$ cat src/rtl/debug_link_pkg.sv
// Constants, FSM state type and checksum shared by both ends of the CPU
// debug-port serial link.
package debug_link_pkg;

  localparam logic [7:0] SYNC_BYTE_DEF = 8'hA5;
  localparam int         PORT_COUNT    = 7;
  localparam int         FRAME_BYTES   = 9;

  typedef enum logic [1:0] {
    S_IDLE,
    S_START,
    S_DATA,
    S_STOP
  } uart_state_e;

  // Plain 8-bit wrapping sum of the captured debug bytes.
  function automatic logic [7:0] frame_checksum(input logic [PORT_COUNT-1:0][7:0] b);
    logic [7:0] s;
    s = '0;
    for (int i = 0; i < PORT_COUNT; i++) begin
      s = s + b[i];
    end
    return s;
  endfunction

endpackage

$ cat src/rtl/uart_tx_byte.sv
// 8N1 byte serialiser. A new byte may be accepted in IDLE or on the last
// baud cycle of a stop bit, so consecutive bytes go out with no idle gap.
module uart_tx_byte
  import debug_link_pkg::*;
#(
  parameter int CLK_DIV = 434
) (
  input  logic       clk,
  input  logic       nreset,
  input  logic [7:0] data_i,
  input  logic       valid_i,
  output logic       ready_o,
  output logic       stop_end_o,
  output logic       tx_o
);

  localparam int             BW        = (CLK_DIV > 1) ? $clog2(CLK_DIV) : 1;
  localparam logic [BW-1:0]  BAUD_LAST = BW'(CLK_DIV - 1);

  uart_state_e   state_q;
  logic [BW-1:0] baud_q;
  logic [2:0]    bit_q;
  logic [7:0]    shift_q;
  logic          tx_q;
  logic          tick;
  logic          load;

  assign tick       = (baud_q == BAUD_LAST);
  assign stop_end_o = (state_q == S_STOP) && tick;
  assign ready_o    = (state_q == S_IDLE) || stop_end_o;
  assign load       = valid_i && ready_o;
  assign tx_o       = tx_q;

  // Bit-level sequencer; tx is registered so each bit starts on a clock edge.
  always_ff @(posedge clk or negedge nreset) begin
    if (!nreset) begin
      state_q <= S_IDLE;
      baud_q  <= '0;
      bit_q   <= '0;
      tx_q    <= 1'b1;
    end else begin
      case (state_q)
        S_IDLE: begin
          baud_q <= '0;
          bit_q  <= '0;
          tx_q   <= 1'b1;
          if (valid_i) begin
            tx_q    <= 1'b0;
            state_q <= S_START;
          end
        end
        S_START: begin
          if (tick) begin
            baud_q  <= '0;
            bit_q   <= '0;
            tx_q    <= shift_q[0];
            state_q <= S_DATA;
          end else begin
            baud_q <= baud_q + 1'b1;
          end
        end
        S_DATA: begin
          if (tick) begin
            baud_q <= '0;
            if (bit_q == 3'd7) begin
              tx_q    <= 1'b1;
              state_q <= S_STOP;
            end else begin
              bit_q <= bit_q + 3'd1;
              tx_q  <= shift_q[1];
            end
          end else begin
            baud_q <= baud_q + 1'b1;
          end
        end
        S_STOP: begin
          if (tick) begin
            baud_q <= '0;
            bit_q  <= '0;
            if (valid_i) begin
              tx_q    <= 1'b0;
              state_q <= S_START;
            end else begin
              tx_q    <= 1'b1;
              state_q <= S_IDLE;
            end
          end else begin
            baud_q <= baud_q + 1'b1;
          end
        end
        default: begin
          tx_q    <= 1'b1;
          state_q <= S_IDLE;
        end
      endcase
    end
  end

  // Shift register: loaded on handshake, shifted right as each data bit ends.
  always_ff @(posedge clk) begin
    if (load) begin
      shift_q <= data_i;
    end else if ((state_q == S_DATA) && tick) begin
      shift_q <= {1'b0, shift_q[7:1]};
    end
  end

endmodule

$ cat src/rtl/debug_uart_tx.sv
// Captures the seven CPU debug ports on a snapshot strobe and streams them
// as a 9-byte frame: sync byte, ports 1..7, 8-bit wrapping checksum.
module debug_uart_tx
  import debug_link_pkg::*;
#(
  parameter int         CLK_DIV   = 434,
  parameter logic [7:0] SYNC_BYTE = SYNC_BYTE_DEF
) (
  input  logic       clk,
  input  logic       nreset,
  input  logic       snapshot,
  input  logic [7:0] debug_port1,
  input  logic [7:0] debug_port2,
  input  logic [7:0] debug_port3,
  input  logic [7:0] debug_port4,
  input  logic [7:0] debug_port5,
  input  logic [7:0] debug_port6,
  input  logic [7:0] debug_port7,
  output logic       tx,
  output logic       busy,
  output logic       frame_done,
  output logic       dropped
);

  localparam logic [3:0] LAST_IDX = 4'(FRAME_BYTES - 1);

  logic                       busy_q;
  logic                       frame_done_q;
  logic                       dropped_q;
  logic [3:0]                 idx_q;
  logic [3:0]                 idx_d;
  // Entries 0..6 hold ports 1..7, entry 7 holds the checksum, so the byte
  // following frame index n is always bytes_q[n].
  logic [7:0][7:0]            bytes_q;
  logic [PORT_COUNT-1:0][7:0] ports_in;
  logic                       accept;
  logic                       byte_valid;
  logic [7:0]                 byte_data;
  logic                       byte_ready;
  logic                       stop_end;
  logic                       last_done;

  assign ports_in  = {debug_port7, debug_port6, debug_port5, debug_port4,
                      debug_port3, debug_port2, debug_port1};
  assign accept    = snapshot && !busy_q;
  assign last_done = busy_q && stop_end && (idx_q == LAST_IDX);

  // Next byte offered to the serialiser: sync when idle, else the one after idx_q.
  always_comb begin
    byte_valid = 1'b0;
    byte_data  = SYNC_BYTE;
    idx_d      = idx_q;
    if (!busy_q) begin
      byte_valid = snapshot;
      byte_data  = SYNC_BYTE;
      if (snapshot) begin
        idx_d = '0;
      end
    end else begin
      byte_valid = (idx_q != LAST_IDX);
      byte_data  = bytes_q[idx_q[2:0]];
      if (byte_valid && byte_ready) begin
        idx_d = idx_q + 4'd1;
      end
    end
  end

  // Frame control: busy window, completion and drop pulses, byte index.
  always_ff @(posedge clk or negedge nreset) begin
    if (!nreset) begin
      busy_q       <= 1'b0;
      frame_done_q <= 1'b0;
      dropped_q    <= 1'b0;
      idx_q        <= '0;
    end else begin
      idx_q        <= idx_d;
      frame_done_q <= last_done;
      dropped_q    <= snapshot && busy_q;
      if (accept) begin
        busy_q <= 1'b1;
      end else if (last_done) begin
        busy_q <= 1'b0;
      end
    end
  end

  // Port latches and checksum, captured only on the acceptance edge.
  always_ff @(posedge clk) begin
    if (accept) begin
      bytes_q[6:0] <= ports_in;
      bytes_q[7]   <= frame_checksum(ports_in);
    end
  end

  uart_tx_byte #(
    .CLK_DIV(CLK_DIV)
  ) u_byte (
    .clk        (clk),
    .nreset     (nreset),
    .data_i     (byte_data),
    .valid_i    (byte_valid),
    .ready_o    (byte_ready),
    .stop_end_o (stop_end),
    .tx_o       (tx)
  );

  assign busy       = busy_q;
  assign frame_done = frame_done_q;
  assign dropped    = dropped_q;

endmodule

$ cat config.mk
export PLATFORM = asap7
export DESIGN_NAME = debug_uart_tx
export DESIGN_NICKNAME = d
export VERILOG_FILES = /design/src/rtl/debug_link_pkg.sv /design/src/rtl/uart_tx_byte.sv /design/src/rtl/debug_uart_tx.sv
export SDC_FILE = /design/constraint.sdc
export NUM_CORES = 1
export LEC_CHECK = 0
export BUFFER_PORTS_ARGS = -buffer_cell BUFx2_ASAP7_75t_R
export CORE_MARGIN = 2
export CORE_UTILIZATION = 35
export CORNER = BC
export CTS_CLUSTER_SIZE = 8
export DETAILED_ROUTE_END_ITERATION = 6
export PLACE_DENSITY = 0.64
export SLEW_MARGIN = 20
export SYNTH_ARGS = -nofsm -noshare
export SYNTH_HDL_FRONTEND = slang
export SYNTH_HIERARCHICAL = 1
export SYNTH_MINIMUM_KEEP_SIZE = 0
export SYNTH_SLANG_ARGS = --single-unit
$ cat constraint.sdc
# times in ps, capacitances in fF
create_clock -name clk -period 700 [get_ports clk]
set_clock_uncertainty 10 [all_clocks]
set_input_delay 210 -clock clk [delete_from_list [all_inputs] [get_ports clk]]
set_output_delay 210 -clock clk [all_outputs]
set_load 3 [all_outputs]
* Yosys cells after proc, flatten, opt, wreduce, memory -nomap -nowiden
Index checks and enable logic that the tools add are counted.
** Storage, ports and cells
- Memories :: 0
- Bits in latches :: 0
- ROM bits :: 0
- RAM bits :: 0
- Output and inout bits :: 4
- Flip-flop bits (word level) :: 94
- Bits of input ports :: 59
- Word-level logic and storage cells :: 92
** Cells by class
- Multiplexer cells :: 30
- Order comparisons :: 1
- $mul :: 0
- Reduce and logical (&&, ||, !) cells :: 20
- Shift-type cells :: 0
- Bitwise operators :: 0
- Equality and inequality tests :: 15
- Divide/modulo/power cells :: 0
- Add/sub/neg operators :: 9
** Operators with widths (number)
- adder 8 bit :: 6
- 2-to-1 mux 8 bit :: 4
- binary-select mux 8 bit (select 3 bit) :: 1
- one-hot mux 9 bit (2 select lines) :: 1
- inequality test 2 x 1 -> 1 bit (second input constant) :: 7
- 2-to-1 mux 4 bit :: 3
- 2-to-1 mux 2 bit :: 5
- adder 9 x 1 -> 9 bit (second input constant) :: 1
- == test 9 bit (second input constant) :: 1
- 2-to-1 mux 1 bit :: 9
- 2-to-1 mux 3 bit :: 3
- 2-to-1 mux 9 bit :: 1
- one-hot mux 3 bit (3 select lines) :: 1
- logical AND 1 bit :: 8
- one-hot mux 2 bit (4 select lines) :: 1
- AND reduction 3 bit :: 2
- nonzero test 2 bit :: 3
- AND reduction 5 bit :: 1
- adder 4 x 1 -> 4 bit (second input constant) :: 1
- == test 2 bit (second input constant) :: 2
- == test 4 bit (second input constant) :: 1
- less-than comparator 3 x 4 -> 1 bit (second input constant) :: 1
- inequality test 4 bit (second input constant) :: 1
- one-hot mux 1 bit (4 select lines) :: 1
- other kinds (10) :: 10

* Logic depth before layout (Yosys ltp)
Gate-level depths: netlist of run 1.
- Depth after elaboration :: 6
- Mapped depth :: 15

* Modules after synthesis
Netlist of run 1, hierarchy kept.
** Modules (own cells, without submodules)
- debug_uart_tx :: instances 1, cells each 494, area each 61.892 um^2
- uart_tx_byte :: instances 1, cells each 124, area each 18.662 um^2

* Worst setup path after synthesis of run 1
Ideal clock, no wire load.
- Path kind :: input to register
- From :: input debug_port5[1]
- To :: register bytes_q[63] in the netlist's numbering
- Data arrival time :: 549.3 ps
- Data required time :: 674.8 ps
- Path slack :: 125.5 ps
- Cell stages on the path :: 14
- Library setup time :: 15.2 ps
- Cell sequence :: INVx1 -> FAx1 -> INVx1 -> FAx1 -> FAx1 -> XNOR2x2 -> AND3x1 -> FAx1 -> MAJx2 -> MAJx2 -> MAJx2 -> MAJx2 -> XNOR2x1 -> AO21x1
** Between the ends
- Word-level cells in the longest chain between the ends :: 3
** RTL lines
- start: declaration :: line debug_uart_tx.sv:16 : input logic [7:0] debug_port5,
- adder 8 bit (3 in series) :: line debug_link_pkg.sv:21 : s = s + b[i];
- end: declaration :: line debug_uart_tx.sv:34 : logic [7:0][7:0] bytes_q;
No other way between the ends.
A chain may end at the register's enable or synchronous reset.

* Worst setup path in the final report of run 1
- From :: input debug_port1[2]
- To :: register bytes_q[63] in the netlist's numbering
** Between the ends
- Word-level cells in the longest chain between the ends :: 6
** RTL lines
- start: declaration :: line debug_uart_tx.sv:12 : input logic [7:0] debug_port1,
- adder 8 bit (6 in series) :: line debug_link_pkg.sv:21
No other way between the ends.

==> flow_metrics.tcl, run 1 <==
set metrics [dict create \
    status "finished, final reports clean" \
    rows 55 \
    areaGrowthSynthToFinish_pct 11.44 \
    antenna_left 0 \
    post-route-min-period_ps 564.3 \
    grt_max_degree 72 \
    leakage_nw 54.32 \
    crit_family "adder cells" \
    crit_arrival_ps 596 \
    grt_overflow 0 \
    core_um2 223.7 \
    grt_pass1_wl_mm 2.525 \
    dieArea_um2 367.5 \
    syn_area_um2 80.56 \
    vias 5252 \
    cap_violations 0 \
    post_drt_wl_per_cell_um 1.989 \
    critPathRequiredTime_ps 732 \
    final_hold_viol_count 0 \
    grt_util_m3_pct 10.27 \
    drc_errors 0 \
    critPathMaxStageDelay_ps 61 \
    slew-limit-headroom_pct 24.38 \
    powerDensity_nw_per_um2 9359 \
    synth_cells 618 \
    drive_gt1_share_pct 27.99 \
    final_common_cell "INVx1" \
    crit_type "in -> reg" \
    path_clk_slew_ps 22 \
    synth_flop_cell "DFFHQNx1" \
    synth_warnings 33 \
    fmax_ghz 1.772 \
    drv_slew 0 \
    dr.pass1.iters 4 \
    vdd_ir_drop_max_mv 2.596 \
    crit_chain "BUFx2 > FAx1 > FAx1 > FAx1 > INVx1 > FAx1 > INVx1 > FAx1 > MAJx2 > MAJx2 > MAJx2 > MAJx2 > XNOR2x1 > AO21x1" \
    hp-class "reg -> reg" \
    cp_slowest_cell "FAx1" \
    setup_viol 0 \
    avgSynthCellArea_um2 0.1303 \
    clockRootBuffer "BUFx4" \
    die_width_um 19.17 \
    use_m4_pct 2.007 \
    io_buffers 62 \
    grt_setup_unrepaired "false" \
    end_kind "flop" \
    worst-path-buf-inv 3 \
    final_nets 772 \
    cp-start-kind "primary input" \
    setup_tns_ps 0 \
    drtIter0Drc 107 \
    cts_made_buffers 9 \
    wl_mm 1.583 \
    grt_pass1_vias 5000 \
    crit_path_frequent_cell "FAx1" \
    n_antenna_cell 0 \
    clock_latency_ps 50 \
    layout_common_cells "INVx1, AO21x1, DFFHQNx1" \
    async_flop_share_pct 23.40 \
    io_pins 63 \
    start_util_pct 36.01 \
    ys_seq_elements 94 \
    ys_seq_area_share_pct 36.42 \
    hpwl_mm 1.175 \
    htreeDepth 3 \
    ctsResizeCount 0 \
    cts_num_sinks 94 \
    grt_util_m2_pct 11.99 \
    busiest_layer "M2" \
    synth_cell_type_count 42 \
    finalInstanceArea_um2 89.77 \
    die-height_um 19.17 \
    tightest_slew_ps 242.0 \
    cts_setup_buffers 0 \
    vias_per_cell 6.598 \
    cts_tree "built" \
    final_util_pct 40.12 \
    clk_path_buf_depth 2 \
    postCtsHoldBufs 0 \
    dpl_cell_area_um2 86.33 \
    routabilityCongestion 0.5541 \
    grtUsageTotal_pct 5.295 \
    min_period_over_period_pct 80.61 \
    cp_max_fo 4 \
]
-- cells by family after synthesis --
family / share of synthesized area, %
simple gates: 20.00
compound gates: 20.51
buf+inv: 8.959
flops: 36.42
fa+ha+maj: 8.760
xor+xnor: 5.249
other cells: 0.1086
-- report_power, final --
part | internal [mW] | leakage [nW] | total (mW) | switching (mW)
combinational | 0.222 | 38.8 | 0.388 | 0.166
clock | 0.0780 | 2.07 | 0.159 | 0.0814
sequential | 0.254 | 13.4 | 0.292 | 0.0381
-- layer usage --
layer	share of wire [%]	wire, um	up-vias
M6	0	0	0
M7	0	0	-
M3	48	755	205
M2	41	649	2947
M4	7.4	117	43
M5	3.9	61	0
M1	-	-	2057
-- synth_stat cells, types with 2 or more instances --
| master | n | share of area [%] |
|---|---|---|
| AND3x1 | 32 | 3.5 |
| AOI211x1 | 5 | 1.1 |
| TIEHIx1 | 2 | 0.11 |
| BUFx3 | 3 | 0.33 |
| OR2x2 | 4 | 0.43 |
| XNOR2x2 | 18 | 3.6 |
| DFFHQNx1 | 72 | 26 |
| OA211x2 | 34 | 4.9 |
| AO21x2 | 4 | 0.51 |
| OA22x2 | 2 | 0.36 |
| NOR2x1 | 41 | 4.5 |
| AO22x1 | 2 | 0.33 |
| OA21x2 | 19 | 2.4 |
| FAx1 | 32 | 8.1 |
| AO221x1 | 3 | 0.54 |
| BUFx6f | 4 | 0.72 |
| XOR2x2 | 4 | 0.80 |
| INVx1 | 93 | 5.0 |
| OAI21x1 | 4 | 0.58 |
| NOR3x1 | 3 | 0.60 |
| AND5x2 | 2 | 0.72 |
| XNOR2x1 | 4 | 0.87 |
| AOI22x1 | 2 | 0.36 |
| NOR2x2 | 2 | 0.36 |
| BUFx2 | 26 | 2.4 |
| OR5x1 | 3 | 0.43 |
| AND2x2 | 14 | 1.5 |
| MAJx2 | 4 | 0.65 |
| AOI21x1 | 5 | 0.72 |
| DFFASRHQNx1 | 22 | 10 |
| NAND2x1 | 49 | 5.3 |
| OR3x1 | 17 | 1.8 |
| OR4x1 | 2 | 0.25 |
| AO21x1 | 77 | 8.4 |
-- sequential cells by signal, indices dropped and copies added, names as in the netlist, 2 cells and up --
register	count
idx_q	4
u_byte/shift_q	8
u_byte/bit_q	3
u_byte/baud_q	9
u_byte/state_q	2
bytes_q	64
-- final timing paths --
check	from	end	slack, ps	depth (start not counted)
hold reg to reg	idx_q[3]	idx_q[3]	28	1
max in group asynchronous	nreset	u_byte/tx_o	486	1
setup reg to reg	busy	bytes_q[56]	338	2
setup / recovery	debug_port1[2]	bytes_q[63]	136	14
min in group asynchronous	nreset	u_byte/baud_q[1]	158	1
hold / removal	idx_q[3]	idx_q[3]	28	1
-- layout make-up --
cell class              count  area [um^2]
well taps                 110        3.208
tie cells                  22       0.9623
flip-flops and latches     94        29.34
fillers                  1148        134.0
clock inverters             4       0.8894
multi-input cells         394        43.92
clock buffers              12        1.910
repair buffers             66        5.336
inverters                  94        4.214
-- worst reg2reg max path, delay by kind of cell, from the launching register on --
kind	cells	stage delay (ps)
AOI/OAI and AO/OA	1	60
DFF	1	129
and+or+nand+nor	1	156
-- through the flow --
step | hold WS (ps) | power, mW | worst slack [ps] | instances
after CTS | 28.50 | 0.8435 | 133.7 | 794
final | 28.50 | 0.8401 | 135.7 | 796
after detailed placement | 28.23 | 0.6893 | 75.64 | 778
after global routing | 30.84 | 0.8706 | 119.7 | 796
after global placement | 28.14 | 0.6871 | 75.37 | 778
after floorplan | 26.87 | 0.6514 | 125.5 | 638
No activity file was read; power rests on OpenSTA's default activity.
==> run 2, diff against run 1 <==
Settings changed: PLACE_DENSITY 0.64 to 0.66.
Clock period 700 ps to 470 ps, I/O delays scaled along.
==> flow_metrics.tcl, run 2 (same netlist as run 1, synthesis figures left out) <==
set metrics [dict create \
    cts_made_buffers 9 \
    status "finished, violations left" \
    io_buffers 62 \
    post-route-min-period_ps 473.6 \
    setup_slack_ps -3.587 \
    cap_violations 0 \
    critPathMaxStageDelay_ps 63 \
    drtIter0Drc 156 \
    cts_num_sinks 94 \
    tightest_slew_ps 133.0 \
    final_hold_viol_count 0 \
    n_antenna_cell 0 \
    dieArea_um2 367.5 \
    routabilityCongestion 0.5560 \
    crit_type "in -> reg" \
    final_common_cell "INVx1" \
    grt_setup_unrepaired "true" \
    cts_tree "built" \
    drive_gt1_share_pct 32.40 \
    clk_path_buf_depth 2 \
    setup_viol 1 \
    cp_max_fo 2 \
    vias_per_cell 6.574 \
    io_pins 63 \
    leakage_nw 55.76 \
    die-height_um 19.17 \
    vias 5430 \
    rows 55 \
    clock_latency_ps 49 \
    die_width_um 19.17 \
    largest-register "bytes_q" \
    grt_pass1_wl_mm 2.637 \
    final_util_pct 40.87 \
    drv_slew 0 \
    end_kind "flop" \
    drc_errors 0 \
    fin_total_pwr_mw 1.270 \
    wl_mm 1.648 \
    wl_m3_um 792 \
    critPathRequiredTime_ps 500 \
    cp-start-kind "primary input" \
    final_nets 802 \
    worst-path-buf-inv 2 \
    largest_register_ffs 64 \
    crit_family "adder cells" \
    dr.pass1.iters 4 \
    vdd_ir_drop_max_mv 4.346 \
    start_util_pct 36.01 \
    min_period_over_period_pct 100.8 \
    grtUsageTotal_pct 5.525 \
    crit_chain "BUFx3 > FAx1 > FAx1 > FAx1 > BUFx3 > XNOR2x2 > AND3x4 > FAx1 > MAJx2 > MAJx2 > MAJx2 > MAJx2 > XNOR2x1 > AO21x1" \
    cp_slowest_cell "FAx1" \
    grt_overflow 0 \
    grt_max_degree 37 \
    whs_ps 28.05 \
    core_um2 223.7 \
    slew-limit-headroom_pct 58.43 \
    postCtsHoldBufs 0 \
    crit_arrival_ps 504 \
    m2Wirelength_um 646 \
    hpwl_mm 1.254 \
    post_drt_wl_per_cell_um 1.995 \
    violations "setup timing" \
    htreeDepth 3 \
    grt_pass1_vias 5174 \
    fmax_ghz 2.112 \
    top_regs "bytes_q: 64 flops, u_byte/baud_q: 9 flops, u_byte/shift_q: 8 flops" \
    path_clk_slew_ps 22 \
    clockRootBuffer "BUFx4" \
    antenna_left 0 \
    areaGrowthSynthToFinish_pct 13.50 \
    wl_m4_um 147 \
    hp-class "reg -> reg" \
    powerDensity_nw_per_um2 13890 \
    layout_common_cells "INVx1, AO21x1, DFFHQNx1" \
]
-- run 2: cell count changes in the layout (fill, tap and decap cells not counted), sizes merged --
| cell | previous run | this run |
|---|---|---|
| BUF | 78 | 110 |
| CKINVDC | 2 | 0 |
-- run 2: worst paths after layout --
check                               startpoint  slack, ps  cells after the start                end
max in group asynchronous               nreset        326                      1        u_byte/tx_o
worst max register to register        idx_q[1]        175                      6  u_byte/shift_q[4]
min in group asynchronous               nreset         89                      1    u_byte/bit_q[1]
worst max-delay path            debug_port2[1]         -4                     14        bytes_q[63]
worst min-delay path                  idx_q[3]         28                      1           idx_q[3]
worst min register to register        idx_q[3]         28                      1           idx_q[3]
-- run 2: area by class of cell --
| type | instances | area, um^2 |
|---|---|---|
| inverter | 94 | 4.389 |
| tie | 22 | 0.9623 |
| clock buffer | 14 | 1.575 |
| multi-input combinational | 394 | 44.03 |
| tap | 110 | 3.208 |
| sequential | 94 | 29.34 |
| timing repair buffer | 96 | 7.771 |
| fill | 1132 | 132.3 |
| clock inverter | 2 | 0.1604 |
-- run 2: what timing repair did --
action | 4_1_cts | 5_1_grt
setup buffers | 5 | 1
cloned | 0 | 0
endpoints found under the hold margin | 0 | 0
resized for setup | 4 | 16
pin swaps | 16 | 13
setup endpoints to repair | 3 | 2
-- run 2: metrics by stage --
step / cells / area (um^2) / setup TNS, ps / setup slack (ps)
finish: 826 / 91.43 / -3.587 / -3.587
floorplan: 638 / 81.60 / -53.87 / -32.36
global route: 826 / 91.43 / -8.328 / -8.328
detailed placement: 804 / 88.84 / -305.9 / -76.92
CTS: 825 / 91.08 / 0 / 0.2716
global placement: 804 / 88.84 / -282.3 / -70.06
-- run 2: report_power, final --
group | internal [mW] | total (mW) | switching (mW)
combinational | 0.388 | 0.648 | 0.260
clock | 0.0818 | 0.186 | 0.104
sequential | 0.379 | 0.436 | 0.0572
-- run 2: routing by layer --
layer | up-vias | GRT usage, % | share of wire (%)
M1 | 2115 | - | -
M2 | 3000 | 12.60 | 39
M3 | 266 | 10.77 | 48
M4 | 49 | 1.975 | 8.9
M5 | 0 | 1.615 | 3.8
M6 | 0 | 0 | 0
M7 | - | 0 | 0
==> run 3, diff against run 2 <==
Settings changed: CORE_UTILIZATION 35 to 54, PLACE_DENSITY 0.66 to 0.89.
==> flow_metrics.tcl, run 3 (same netlist as run 1, synthesis figures left out) <==
set metrics [dict create \
    status "finished, final reports clean" \
    fmax_ghz 2.132 \
    placed_cells 782 \
    crit_arrival_ps 500 \
    wl_mm 1.631 \
    grt_pass1_vias 5413 \
    critPathRequiredTime_ps 501 \
    n_antenna_cell 0 \
    die-height_um 16.21 \
    end_kind "flop" \
    power_frac_seq_pct 32.4 \
    cts_made_buffers 9 \
    top_regs "bytes_q: 64 flops, u_byte/baud_q: 9 flops, u_byte/shift_q: 8 flops" \
    fin_cells 802 \
    rrSetupSlack_ps 169 \
    grt_setup_unrepaired "true" \
    areaGrowthSynthToFinish_pct 13.72 \
    final_nets 800 \
    largest_register_ffs 64 \
    grtUsageTotal_pct 7.537 \
    routabilityCongestion 0.5497 \
    rows 44 \
    start_util_pct 55.81 \
    pwr-share-comb_pct 50.0 \
    vdd_ir_drop_max_mv 4.963 \
    total_switching_power_mw 0.4427 \
    grt_pass1_wl_mm 2.586 \
    drive_gt1_share_pct 31.79 \
    p_int_mw 0.8943 \
    die_width_um 16.21 \
    grt_overflow 0 \
    largest-register "bytes_q" \
    fillers 625 \
    dr.pass1.iters 6 \
    crit_path_frequent_cell "FAx1" \
    drv_slew 0 \
    cp_max_fo 3 \
    slew-limit-headroom_pct 47.44 \
    cap_violations 0 \
    leakage_nw 56.67 \
    clockRootBuffer "BUFx4" \
    pre_cts_ws_ps -69.02 \
    cp_slowest_cell "FAx1" \
    core_um2 144.3 \
    dieArea_um2 262.9 \
    powerDensity_nw_per_um2 14600 \
    drc_errors 0 \
    final_hold_viol_count 0 \
    hp-class "reg -> reg" \
    antenna_left 0 \
    cp-start-kind "primary input" \
    m2Wirelength_um 505 \
    wl_m4_um 191 \
    critPathMaxStageDelay_ps 53 \
    vias 5710 \
    vias_per_cell 7.120 \
    hpwl_mm 1.228 \
    clock_latency_ps 50 \
    worst-path-buf-inv 3 \
    io_buffers 62 \
    crit_chain "BUFx6f > FAx1 > FAx1 > FAx1 > INVx1 > FAx1 > INVx1 > FAx1 > MAJx2 > MAJx2 > MAJx2 > MAJx2 > XNOR2x1 > AO21x1" \
    htreeDepth 3 \
    pwr-share-clk_pct 17.6 \
    setup_slack_ps 0.8725 \
    dpl_cell_area_um2 88.19 \
    setup_viol 0 \
    clk_path_buf_depth 2 \
    cts_tree "built" \
    tightest_slew_ps 168.2 \
    path_clk_slew_ps 22 \
    finalInstanceArea_um2 91.61 \
    grt_max_degree 58 \
    final_common_cell "INVx1" \
    drtIter0Drc 168 \
    crit_type "in -> reg" \
    post-route-min-period_ps 469.1 \
    layout_common_cells "INVx1, AO21x1, DFFHQNx1" \
    crit_family "adder cells" \
    min_period_over_period_pct 99.81 \
    io_pins 63 \
    netSwitchingFraction_pct 33.11 \
    post_drt_wl_per_cell_um 2.034 \
    wl_m3_um 860 \
    cts_num_sinks 94 \
    postCtsHoldBufs 0 \
]
==> run 3: what timing repair did <==
action / 4_1_cts / 5_1_grt
setup buffers: 3 / 1
resized for setup: 24 / 4
pin swaps: 13 / 9
endpoints found under the setup margin: 1 / 1
==> run 3: layout make-up <==
class / instances / area, um^2 / share of cell area (%)
clock buffer: 12 / 2.027 / 2.212
clock inverter: 4 / 0.3645 / 0.3979
inverter: 94 / 4.374 / 4.775
multi-input combinational: 394 / 44.03 / 48.07
sequential: 94 / 29.34 / 32.02
tap: 88 / 2.566 / 2.801
tie: 22 / 0.9623 / 1.050
timing repair buffer: 94 / 7.946 / 8.674
==> run 3: final timing paths <==
kind	from	to	depth (start not counted)
hold / removal	idx_q[3]	idx_q[3]	1
setup reg to reg	idx_q[1]	u_byte/shift_q[4]	7
setup / recovery	debug_port1[2]	bytes_q[63]	14
min in group asynchronous	nreset	u_byte/baud_q[2]	1
hold reg to reg	idx_q[3]	idx_q[3]	1
max in group asynchronous	nreset	u_byte/tx_o	1
==> run 3: metal layers <==
layer | part of all wire (%) | vias to the layer above | GRT usage [%]
M1 | - | 2114 | -
M2 | 31 | 3097 | 14.92
M3 | 53 | 436 | 16.48
M4 | 12 | 63 | 2.221
M5 | 4.5 | 0 | 2.815
M6 | 0 | 0 | 0
M7 | 0 | - | 0
==> run 3: through the flow <==
step / TNS [ps] / total power [mW] / utilization (%) / hold slack [ps]
floorplan: -53.87 / 0.9719 / - / 26.87
global placement: -156.8 / 1.073 / 61.10 / 28.06
detailed placement: -201.7 / 1.086 / 61.10 / 28.22
CTS: 0 / 1.327 / 63.28 / 28.39
global route: -12.86 / 1.372 / 63.46 / 29.02
finish: 0 / 1.337 / 63.46 / 28.39
==> run 3: power by group through the flow <==
stage	Clock, mW	Sequential, mW	Combinational (mW)
floorplan	0	0.435	0.537
global placement	0	0.442	0.631
detailed placement	0	0.444	0.643
CTS	0.236	0.433	0.658
global route	0.244	0.437	0.691
finish	0.236	0.433	0.668
